## src/rtl/pipe_hazard_ctrl_if.sv

```systemverilog
// Pipeline-side hazard signals grouped for the hazard controller.
// The master modport is the pipeline datapath; the slave modport is the controller.
`timescale 1ns/1ps
interface pipe_hazard_ctrl_if;
    logic [4:0]  ID_registers_Rs;
    logic [4:0]  ID_registers_Rt;
    logic        ID_uses_Rt;
    logic        ID_branch_taken;
    logic [4:0]  EX_register_Rt;
    logic        EX_MemRead;
    logic        MEM_mem_req;
    logic        MEM_mem_ready;
    logic        PC_write;
    logic        IF_ID_write;
    logic        IF_ID_flush;
    logic        ID_EX_flush;
    logic        pipe_hold;
    logic        mem_timeout;
    logic [15:0] stall_count;

    // mem_req stays high until mem_ready is seen or the datapath aborts by dropping mem_req;
    // a transfer completes in the cycle where mem_req and mem_ready are both high.
    modport master (
        output ID_registers_Rs, ID_registers_Rt, ID_uses_Rt, ID_branch_taken,
        output EX_register_Rt, EX_MemRead, MEM_mem_req, MEM_mem_ready,
        input  PC_write, IF_ID_write, IF_ID_flush, ID_EX_flush, pipe_hold,
        input  mem_timeout, stall_count
    );

    modport slave (
        input  ID_registers_Rs, ID_registers_Rt, ID_uses_Rt, ID_branch_taken,
        input  EX_register_Rt, EX_MemRead, MEM_mem_req, MEM_mem_ready,
        output PC_write, IF_ID_write, IF_ID_flush, ID_EX_flush, pipe_hold,
        output mem_timeout, stall_count
    );
endinterface

```

## src/rtl/pipe_hazard_ctrl.sv

```systemverilog
// Hazard controller: load-use bubbles, taken-branch flushes and bounded memory-wait holds.
// Optional stall-cycle counter built only when HAZARD_PERF_CNT_EN is defined.
`timescale 1ns/1ps
module pipe_hazard_ctrl #(
    parameter logic [7:0] WAIT_LIMIT = 8'd255
) (
    input  logic                 clk,
    input  logic                 rst_n,
    pipe_hazard_ctrl_if.slave    hz,
    output logic                 dbg_state_o,
    output logic [7:0]           dbg_wait_cnt_o
);
    typedef enum logic {RUN = 1'b0, MEM_WAIT = 1'b1} state_t;

    state_t     state_q, state_d;
    logic [7:0] wait_cnt_q, wait_cnt_d;
    logic       mem_timeout_q, mem_timeout_d;
    logic       load_use, at_limit, hold;
    logic       pc_write, if_id_write, if_id_flush, id_ex_flush, pipe_hold;

    assign load_use = hz.EX_MemRead && (hz.EX_register_Rt != 5'd0) &&
                      ((hz.EX_register_Rt == hz.ID_registers_Rs) ||
                       (hz.ID_uses_Rt && (hz.EX_register_Rt == hz.ID_registers_Rt)));
    assign at_limit = (state_q == MEM_WAIT) && (wait_cnt_q == WAIT_LIMIT);
    // The hold drops in the timeout cycle so the pipeline can move past the stuck access.
    assign hold     = hz.MEM_mem_req && !hz.MEM_mem_ready && !at_limit;

    always_ff @(posedge clk or negedge rst_n) begin
        if (!rst_n) begin
            state_q       <= RUN;
            wait_cnt_q    <= 8'd0;
            mem_timeout_q <= 1'b0;
        end else begin
            state_q       <= state_d;
            wait_cnt_q    <= wait_cnt_d;
            mem_timeout_q <= mem_timeout_d;
        end
    end

    always_comb begin
        state_d       = state_q;
        wait_cnt_d    = wait_cnt_q;
        mem_timeout_d = mem_timeout_q;
        case (state_q)
            RUN: begin
                if (hold) begin
                    state_d    = MEM_WAIT;
                    wait_cnt_d = 8'd1;
                end
            end
            MEM_WAIT: begin
                if (!hz.MEM_mem_req || hz.MEM_mem_ready) begin
                    state_d    = RUN;
                    wait_cnt_d = 8'd0;
                end else if (at_limit) begin
                    state_d       = RUN;
                    wait_cnt_d    = 8'd0;
                    mem_timeout_d = 1'b1;
                end else begin
                    wait_cnt_d = wait_cnt_q + 8'd1;
                end
            end
            default: begin
                state_d    = RUN;
                wait_cnt_d = 8'd0;
            end
        endcase
    end

    // Branch loses to load_use so the held ID branch is re-evaluated next cycle.
    always_comb begin
        pc_write    = 1'b1;
        if_id_write = 1'b1;
        if_id_flush = 1'b0;
        id_ex_flush = 1'b0;
        pipe_hold   = 1'b0;
        if (!rst_n) begin
            pc_write    = 1'b0;
            if_id_write = 1'b0;
            if_id_flush = 1'b1;
            id_ex_flush = 1'b1;
        end else if (hold) begin
            pc_write    = 1'b0;
            if_id_write = 1'b0;
            pipe_hold   = 1'b1;
        end else if (load_use) begin
            pc_write    = 1'b0;
            if_id_write = 1'b0;
            id_ex_flush = 1'b1;
        end else if (hz.ID_branch_taken) begin
            if_id_flush = 1'b1;
        end
    end

    assign hz.PC_write     = pc_write;
    assign hz.IF_ID_write  = if_id_write;
    assign hz.IF_ID_flush  = if_id_flush;
    assign hz.ID_EX_flush  = id_ex_flush;
    assign hz.pipe_hold    = pipe_hold;
    assign hz.mem_timeout  = mem_timeout_q;
    assign dbg_state_o     = state_q;
    assign dbg_wait_cnt_o  = wait_cnt_q;

`ifdef HAZARD_PERF_CNT_EN
    logic [15:0] stall_cnt_q, stall_cnt_d;

    always_comb begin
        stall_cnt_d = stall_cnt_q;
        if (!pc_write && (stall_cnt_q != 16'hFFFF)) begin
            stall_cnt_d = stall_cnt_q + 16'd1;
        end
    end

    always_ff @(posedge clk or negedge rst_n) begin
        if (!rst_n) begin
            stall_cnt_q <= 16'd0;
        end else begin
            stall_cnt_q <= stall_cnt_d;
        end
    end

    assign hz.stall_count = stall_cnt_q;
`else
    assign hz.stall_count = 16'h0000;
`endif
endmodule

```

## src/flat_wrapper.sv

```systemverilog
// flat-port wrapper written by rule: the top's interface ports become plain ports
module pipe_hazard_ctrl_flat 
#(
    parameter logic [7:0] WAIT_LIMIT = 8'd255
)
  (clk, rst_n, dbg_state_o, dbg_wait_cnt_o, hz_ID_registers_Rs, hz_ID_registers_Rt, hz_ID_uses_Rt, hz_ID_branch_taken, hz_EX_register_Rt, hz_EX_MemRead, hz_MEM_mem_req, hz_MEM_mem_ready, hz_PC_write, hz_IF_ID_write, hz_IF_ID_flush, hz_ID_EX_flush, hz_pipe_hold, hz_mem_timeout, hz_stall_count);
  pipe_hazard_ctrl_if hz_i ();
  input  logic clk;
  input  logic rst_n;
  output logic dbg_state_o;
  output logic [7:0] dbg_wait_cnt_o;
  input wire logic [$bits(hz_i.ID_registers_Rs)-1:0] hz_ID_registers_Rs;
  input wire logic [$bits(hz_i.ID_registers_Rt)-1:0] hz_ID_registers_Rt;
  input wire logic [$bits(hz_i.ID_uses_Rt)-1:0] hz_ID_uses_Rt;
  input wire logic [$bits(hz_i.ID_branch_taken)-1:0] hz_ID_branch_taken;
  input wire logic [$bits(hz_i.EX_register_Rt)-1:0] hz_EX_register_Rt;
  input wire logic [$bits(hz_i.EX_MemRead)-1:0] hz_EX_MemRead;
  input wire logic [$bits(hz_i.MEM_mem_req)-1:0] hz_MEM_mem_req;
  input wire logic [$bits(hz_i.MEM_mem_ready)-1:0] hz_MEM_mem_ready;
  output wire logic [$bits(hz_i.PC_write)-1:0] hz_PC_write;
  output wire logic [$bits(hz_i.IF_ID_write)-1:0] hz_IF_ID_write;
  output wire logic [$bits(hz_i.IF_ID_flush)-1:0] hz_IF_ID_flush;
  output wire logic [$bits(hz_i.ID_EX_flush)-1:0] hz_ID_EX_flush;
  output wire logic [$bits(hz_i.pipe_hold)-1:0] hz_pipe_hold;
  output wire logic [$bits(hz_i.mem_timeout)-1:0] hz_mem_timeout;
  output wire logic [$bits(hz_i.stall_count)-1:0] hz_stall_count;
  assign hz_i.ID_registers_Rs = hz_ID_registers_Rs;
  assign hz_i.ID_registers_Rt = hz_ID_registers_Rt;
  assign hz_i.ID_uses_Rt = hz_ID_uses_Rt;
  assign hz_i.ID_branch_taken = hz_ID_branch_taken;
  assign hz_i.EX_register_Rt = hz_EX_register_Rt;
  assign hz_i.EX_MemRead = hz_EX_MemRead;
  assign hz_i.MEM_mem_req = hz_MEM_mem_req;
  assign hz_i.MEM_mem_ready = hz_MEM_mem_ready;
  assign hz_PC_write = hz_i.PC_write;
  assign hz_IF_ID_write = hz_i.IF_ID_write;
  assign hz_IF_ID_flush = hz_i.IF_ID_flush;
  assign hz_ID_EX_flush = hz_i.ID_EX_flush;
  assign hz_pipe_hold = hz_i.pipe_hold;
  assign hz_mem_timeout = hz_i.mem_timeout;
  assign hz_stall_count = hz_i.stall_count;
  pipe_hazard_ctrl #(.WAIT_LIMIT(WAIT_LIMIT)) u_core (.clk(clk), .rst_n(rst_n), .hz(hz_i), .dbg_state_o(dbg_state_o), .dbg_wait_cnt_o(dbg_wait_cnt_o));
endmodule
```

## config.mk

```make
export PLATFORM = asap7
export DESIGN_NAME = pipe_hazard_ctrl_flat
export DESIGN_NICKNAME = d
export VERILOG_FILES = /design/src/rtl/pipe_hazard_ctrl_if.sv /design/src/rtl/pipe_hazard_ctrl.sv /design/src/flat_wrapper.sv
export SDC_FILE = /design/constraint.sdc
export NUM_CORES = 1
export LEC_CHECK = 0
export BUFFER_PORTS_ARGS = -buffer_cell BUFx2_ASAP7_75t_R
export CAP_MARGIN = 25
export CORE_ASPECT_RATIO = 1.25
export CORE_MARGIN = 1
export CORE_UTILIZATION = 49
export CORNER = TC
export CTS_CLUSTER_DIAMETER = 30
export DETAILED_ROUTE_END_ITERATION = 7
export PLACE_DENSITY = 0.86
export SLEW_MARGIN = 30
export SYNTH_ARGS = -nofsm -noshare
export SYNTH_HDL_FRONTEND = slang
export SYNTH_SLANG_ARGS = --single-unit
```

## constraint.sdc

```tcl
# times in ps, capacitances in fF
create_clock -name clk -period 1035 [get_ports clk]
set_input_delay 310.5 -clock clk [delete_from_list [all_inputs] [get_ports clk]]
set_output_delay 310.5 -clock clk [all_outputs]
set_load 1 [all_outputs]
```

==> results of run 1 <==
[metrics by stage]
stage          cells  instance area [µm²]  worst slack, ps  utilization, %  hold slack (ps)
2_1_floorplan    127                13.38            267.0               -            53.72
3_3_place_gp     186                15.94            244.9           66.65            55.67
3_5_place_dp     186                15.94            243.0           66.65            58.32
4_1_cts          190                16.33            242.9           68.29            57.53
5_1_grt          190                16.33            240.1           68.29            59.16
6_report         190                16.33            243.9           68.29            56.88
[state kept, by name, indices dropped and copies added (netlist names)]
signal	flops
u_core.dbg_state_o	1
u_core.dbg_wait_cnt_o	8
u_core.hz.mem_timeout	1
[worst register-to-register path: cells and delay by family (launching register included)]
family	cells	stage delay, ps
flops	1	74
simple gates	4	175
[layer usage]
layer	GRT usage (%)	routed length [µm]
M5	5.043	25
M7	0	0
M3	13.73	127
M2	9.775	67
M4	5.098	43
M6	0	0
[path summary, 6_finish.rpt]
kind                                                       from                                   end  slack (ps)  depth (start not counted)
max in group asynchronous                                 rst_n          u_core.dbg_state_o$_DFF_PN0_         746                          1
min in group asynchronous                                 rst_n  u_core.dbg_wait_cnt_o[7]$_DFFE_PN0P_         270                          1
hold / removal                u_core.hz.mem_timeout$_DFFE_PN0P_     u_core.hz.mem_timeout$_DFFE_PN0P_          57                          1
hold reg to reg               u_core.hz.mem_timeout$_DFFE_PN0P_     u_core.hz.mem_timeout$_DFFE_PN0P_          57                          1
setup reg to reg           u_core.dbg_wait_cnt_o[0]$_DFFE_PN0P_  u_core.dbg_wait_cnt_o[1]$_DFFE_PN0P_         782                          4
setup / recovery                           hz_EX_register_Rt[0]                           hz_PC_write         244                          6
[kinds of logic after synthesis]
group                  count (synthesis)
XOR/XNOR                              11
flip-flops                            10
buffers and inverters                 32
other                                  2
AO/OA/AOI/OAI                         19
AND/OR/NAND/NOR                       29
[cell usage after synthesis]
cell / instances
BUFx2: 17
INVx1: 15
DFFASRHQNx1: 10
XOR2x2: 9
AND3x1: 7
AO21x1: 7
OAI21x1: 5
NAND2x1: 4
OR3x1: 4
OR5x1: 4
AND2x2: 3
OA21x2: 3
OR2x2: 3
AND4x1: 2
AO32x1: 2
OR4x1: 2
XNOR2x2: 2
OA211x2: 1
OA221x2: 1
TIEHIx1: 1
TIELOx1: 1
[power by group]
group           total (W)  switching (W)  internal [W]
Combinational  0.00000833     0.00000390    0.00000442
Clock           0.0000102     0.00000398    0.00000617
Sequential     0.00000809    0.000000529    0.00000756
[cell type report]
cell class / instances / area [µm²]
fill: 128 / 7.582
multi-input combinational: 59 / 6.561
sequential: 10 / 3.791
timing repair buffer: 36 / 2.624
tap: 40 / 1.166
tie: 26 / 1.137
inverter: 15 / 0.6561
clock buffer: 4 / 0.3937
==> results.md, run 1 <==
* Leak Pwr at 11.62 nW
* CP required at 725 ps
* Initial DRC Count at 25
* Final ANT Viol Nets at 0
* Design Power at 0.00002658 W
* Clock buffer depth at 2
* #FFs+latches synth at 10
* Slew margin rel. at 80.60%
* Status: completed
* Clock sinks at 10
* Most frequent cells in the layout: 39 x BUFx2, 16 x TIELOx1, 15 x INVx1
* Die ar. at 49.36 µm²
* GRT overflow at 0
* Inserted Clock Buffers at 3
* RSZ-0062 raised after global routing: no
* Crit-path max FO at 3
* Sequential fraction of the synthesis area at 30.73%
* CP top delay family: compound AO/OA/AOI/OAI gates
* PwrDens at 1628 nW/µm²
* Synth Cell Area at 12.34 µm²
* H-tree Lvls at 1
* Critical Path End Type: output port
* Largest family of logic cells by synthesized area: simple AND/OR/NAND/NOR gates
* CP Launch Type: input port
* Top cells by area, synth: DFFASRHQNx1 31%, XOR2x2 12%, BUFx2 10%, INVx1 5.3%, AND3x1 5.0%
* Routed WL at 264 µm
* Post-CTS Setup Bufs at 0
* Fmax achieved at 1264 MHz
* Final Hold Viols at 0
* # IOs at 53
* Vias in the first global route at 1,009
* Die Ht at 7.609 µm
* Worst path max stage delay at 46 ps
* Final Net Count at 173
* GPL Wtd Cong at 0.5367
* Compound-cell area share of the yosys netlist at 16.90%
* Leading cell type in the layout, fill and taps excluded: BUFx2
* # setup viols final at 0
* Antenna cells at 0
* CTS resizes at 0
* Crit-path slowest cell: OR5x1
* Root buf cell: BUFx2
* Largest area contributor in the netlist: DFFASRHQNx1
* Worst Tran Pin Value at 62.09 ps
* Hold-fix buffers, CTS at 0
* Via/cell ratio at 5.374
* Critical Path AT at 481 ps
* YS warnings at 1
* Clk slew on worst S/H paths at 21 ps
* Top-area cell type share of the netlist area at 30.73%
* Wire per inst at 1.389 µm
* Core ar. at 23.91 µm²
* Starting density of the core at 51.59%
* Final Skew at 2.943 ps
* Residual DRC count at 0
* Worst skew pair latency at 40 ps
* Cell mode on critical path: BUFx2
* # rows at 20
* Count of cell types in the netlist at 21
* TritonCTS clock tree: done
* Adder-Cell Fraction of Synth Area at 0%
* Simple-gate area share of the yosys netlist at 21.99%
* Drt pass-1 iters at 3
* Worst hold path class: reg2reg
* First-pass GRT wire length at 416 µm
* Syn Inst Count at 103
* Worst Setup Path Type: in2out
* CP Buf/Inv Count at 2
* P&R area growth vs syn at 32.38%
* Final Max Slew Viols at 0
* PortBufs at 36
* Die width at 6.487 µm
* GRT Resource Usage Total at 6.773%
* Max Cap Violations at 0
* Setup TNS at 0 ps
* Largest net degree at the start of global routing at 15
* Post-DP HPWL at 232.2 µm
* Crit-path cells: BUFx2, XOR2x2, OR5x1, OA21x2, OA211x2, BUFx2
* XOR/XNOR Fraction of Synth Area at 14.30%
* DR vias at 1,021
* Syn Area/Cell at 0.1198 µm²
* Final min period at 791.1 ps
* Share of cells above drive strength 1 at 41.33%
* VDD IR max at 0.6650 mV
* Tcrit/Tclk final at 76.44%
Power figures use the tool's default switching activity.
==> run 2: changes to the inputs <==
--- a/config.mk
+++ b/config.mk
@@ -5,15 +5,16 @@
 export SDC_FILE = /design/constraint.sdc
 export NUM_CORES = 1
 export LEC_CHECK = 0
+export ABC_AREA = 1
 export BUFFER_PORTS_ARGS = -buffer_cell BUFx2_ASAP7_75t_R
 export CAP_MARGIN = 25
 export CORE_ASPECT_RATIO = 1.25
 export CORE_MARGIN = 1
-export CORE_UTILIZATION = 49
+export CORE_UTILIZATION = 47
 export CORNER = TC
 export CTS_CLUSTER_DIAMETER = 30
 export DETAILED_ROUTE_END_ITERATION = 7
-export PLACE_DENSITY = 0.86
+export PLACE_DENSITY = 0.81
 export SLEW_MARGIN = 30
 export SYNTH_ARGS = -nofsm -noshare
 export SYNTH_HDL_FRONTEND = slang
==> constraint.sdc (replaced) <==
# times in ps, capacitances in fF
create_clock -name clk -period 810 [get_ports clk]
set_input_delay 243 -clock clk [delete_from_list [all_inputs] [get_ports clk]]
set_output_delay 243 -clock clk [all_outputs]
set_load 1 [all_outputs]
==> run 2 against run 1 <==
Non-clock buffer count unchanged. Core utilization down 4.1 points. Sequential power increased by 31%. Critical path depth rose by 2. Sequential share of layout area is 1.0 points lower. Cell count grew 2.1%. Critical path type unchanged. Largest cell class unchanged. Largest power group is now combinational cells.
==> results.md, run 2 <==
* YS warnings at 1
* Antenna cells at 0
* Max reg flops at 8
* TritonCTS clock tree: done
* Count of cell types in the netlist at 28
* Layout fillers at 162
* Slew margin rel. at 79.18%
* Hold-fix buffers, CTS at 0
* Final Max Slew Viols at 0
* Top post-synthesis cells by count: 17 x BUFx2, 15 x INVx1, 11 x XNOR2x2, 10 x DFFASRHQNx1, 8 x NAND2x1
* Die Ht at 7.959 µm
* Worst path max stage delay at 38 ps
* CP Launch Type: input port
* Critical Path End Type: output port
* Core Util, Final at 64.15%
* Post-synth ARST share at 100.0%
* # IOs at 53
* Wl on M2 at 66 µm
* Post-CTS Setup Bufs at 0
* # rows at 21
* Clock sinks at 10
* P&R area growth vs syn at 27.95%
* Inserted Clock Buffers at 3
* Top-area cell type share of the netlist area at 28.38%
* Leak Pwr at 11.56 nW
* Final Net Count at 176
* Worst Tran Pin Value at 66.63 ps
* Die ar. at 53.86 µm²
* Share of cells above drive strength 1 at 43.42%
* Largest net degree at the start of global routing at 15
* Worst Setup Path Type: in2out
* CP Buf/Inv Count at 2
* DR vias at 947
* Routed WL at 248 µm
* Fmax achieved at 1551 MHz
* Final ANT Viol Nets at 0
* Leading cell type in the layout, fill and taps excluded: BUFx2
* M3 Wirelength at 112 µm
* Hold_ws at 54.99 ps
* PortBufs at 36
* CP top delay family: simple AND/OR/NAND/NOR gates
* GPL Wtd Cong at 0.5162
* Place WS at 164.8 ps
* Most frequent cells in the layout: 39 x BUFx2, 16 x TIELOx1, 15 x INVx1
* Critical Path AT at 402 ps
* Die width at 6.767 µm
* Crit-path slowest cell: XNOR2x2
* RSZ-0062 raised after global routing: no
* GRT overflow at 0
* CTS resizes at 0
* Worst skew pair latency at 39 ps
* CP required at 567 ps
* Status: completed
* Crit-path cells: BUFx2, XNOR2x2, NAND3x1, NOR2x1, OAI21x1, NAND2x1, OAI21x1, BUFx2
* Top_reg_cell synth: DFFASRHQNx1
* Max Cap Violations at 0
* Via/cell ratio at 4.881
* Syn Inst Count at 107
* M4 routed WL at 40 µm
* Root buf cell: BUFx2
* H-tree Lvls at 1
* Syn Area/Cell at 0.1248 µm²
* GRT Resource Usage Total at 6.427%
* PwrDens at 1808 nW/µm²
* Final min period at 644.6 ps
* Clk slew on worst S/H paths at 18 ps
* Clock buffer depth at 2
* Vias in the first global route at 1,061
* Post-DP HPWL at 220.5 µm
* Residual DRC count at 0
* VDD IR max at 0.7735 mV
* Top cells by area, synth: DFFASRHQNx1 28%, XNOR2x2 13%, BUFx2 9.3%, OAI22x1 5.5%, NAND2x1 5.2%
* Final Hold Viols at 0
* Top-count cell post-synth: BUFx2
* Crit-path max FO at 3
* Final non-filler cell total at 194
* # setup viols final at 0
* Worst path depth at 8
* Synth Cell Area at 13.36 µm²
* Setup TNS at 0 ps
* Starting density of the core at 50.14%
* Final Skew at 2.135 ps
* Final WS setup at 165.4 ps
* Placed Instances at 191
* Worst hold path class: reg2reg
* Drt pass-1 iters at 4
* Initial DRC Count at 27
* Core ar. at 26.64 µm²
* #FFs+latches synth at 10
* Wire per inst at 1.278 µm
* First-pass GRT wire length at 419 µm
* Tcrit/Tclk final at 79.58%
* Sequential fraction of the synthesis area at 28.38%
* Largest area contributor in the netlist: DFFASRHQNx1
* R2r worst-path depth at 6
* Hold Crit Depth at 1
run 2: changes by cell type after synthesis, moves of 4 or more:
cell	delta
NOR2x1	+7
AO21x1	-4
NAND2x1	+4
AND3x1	-6
OR5x1	-4
OAI22x1	+5
XOR2x2	-6
XNOR2x2	+9
run 2: final cells by class:
type | instances | area, µm² | area share, %
inverters | 18 | 0.8456 | 4.949
repair buffers | 36 | 2.624 | 15.36
multi-input cells | 59 | 7.246 | 42.41
flip-flops and latches | 10 | 3.791 | 22.18
tie cells | 26 | 1.137 | 6.655
clock buffers | 3 | 0.2187 | 1.280
well taps | 42 | 1.225 | 7.167
run 2: final timing paths:
path                                                            from                                   end  slack [ps]
worst max-delay path                            hz_EX_register_Rt[4]                        hz_IF_ID_flush         165
worst min-delay path               u_core.hz.mem_timeout$_DFFE_PN0P_     u_core.hz.mem_timeout$_DFFE_PN0P_          55
worst max register to register  u_core.dbg_wait_cnt_o[0]$_DFFE_PN0P_  u_core.dbg_wait_cnt_o[7]$_DFFE_PN0P_         558
worst min register to register     u_core.hz.mem_timeout$_DFFE_PN0P_     u_core.hz.mem_timeout$_DFFE_PN0P_          55
max in group asynchronous                                      rst_n  u_core.dbg_wait_cnt_o[5]$_DFFE_PN0P_         584
min in group asynchronous                                      rst_n  u_core.dbg_wait_cnt_o[6]$_DFFE_PN0P_         205
run 2: power by group:
group	total (W)	leakage, nW	internal [W]	switching, W
registers	0.0000106	1.53	0.00000970	0.000000940
clock network	0.00000846	0.205	0.00000381	0.00000465
logic	0.0000118	9.83	0.00000592	0.00000585
total	0.0000309	11.6	0.0000194	0.0000114
run 2: cell families after synthesis:
kind of cell,Yosys count,synth area share (%)
compound gates,17,15.28
other cells,2,0.6550
xor+xnor,14,16.81
simple gates,28,22.16
buf+inv,36,16.70
flops,10,28.38
run 2: per-stage QoR:
step                total power (W)  cell area, µm²
floorplan                0.00002004           14.41
global placement         0.00002247           16.87
detailed placement       0.00002268           16.87
CTS                      0.00003100           17.09
global route             0.00003219           17.09
finish                   0.00003089           17.09
run 2: worst reg2reg max path: stages, from the launching register on:
cell	delay, ps
DFFASRHQNx1	82
NOR2x2	31
INVx3	14
NOR2x2	17
AND2x4	24
AO21x1	40
AOI22x1	25
run 2: layer usage:
layer / track usage (%) / vias to the layer above
M1: - / 377
M2: 9.941 / 454
M3: 12.95 / 82
M4: 4.319 / 32
M5: 4.601 / 2
M6: 0 / 0
M7: 0 / -
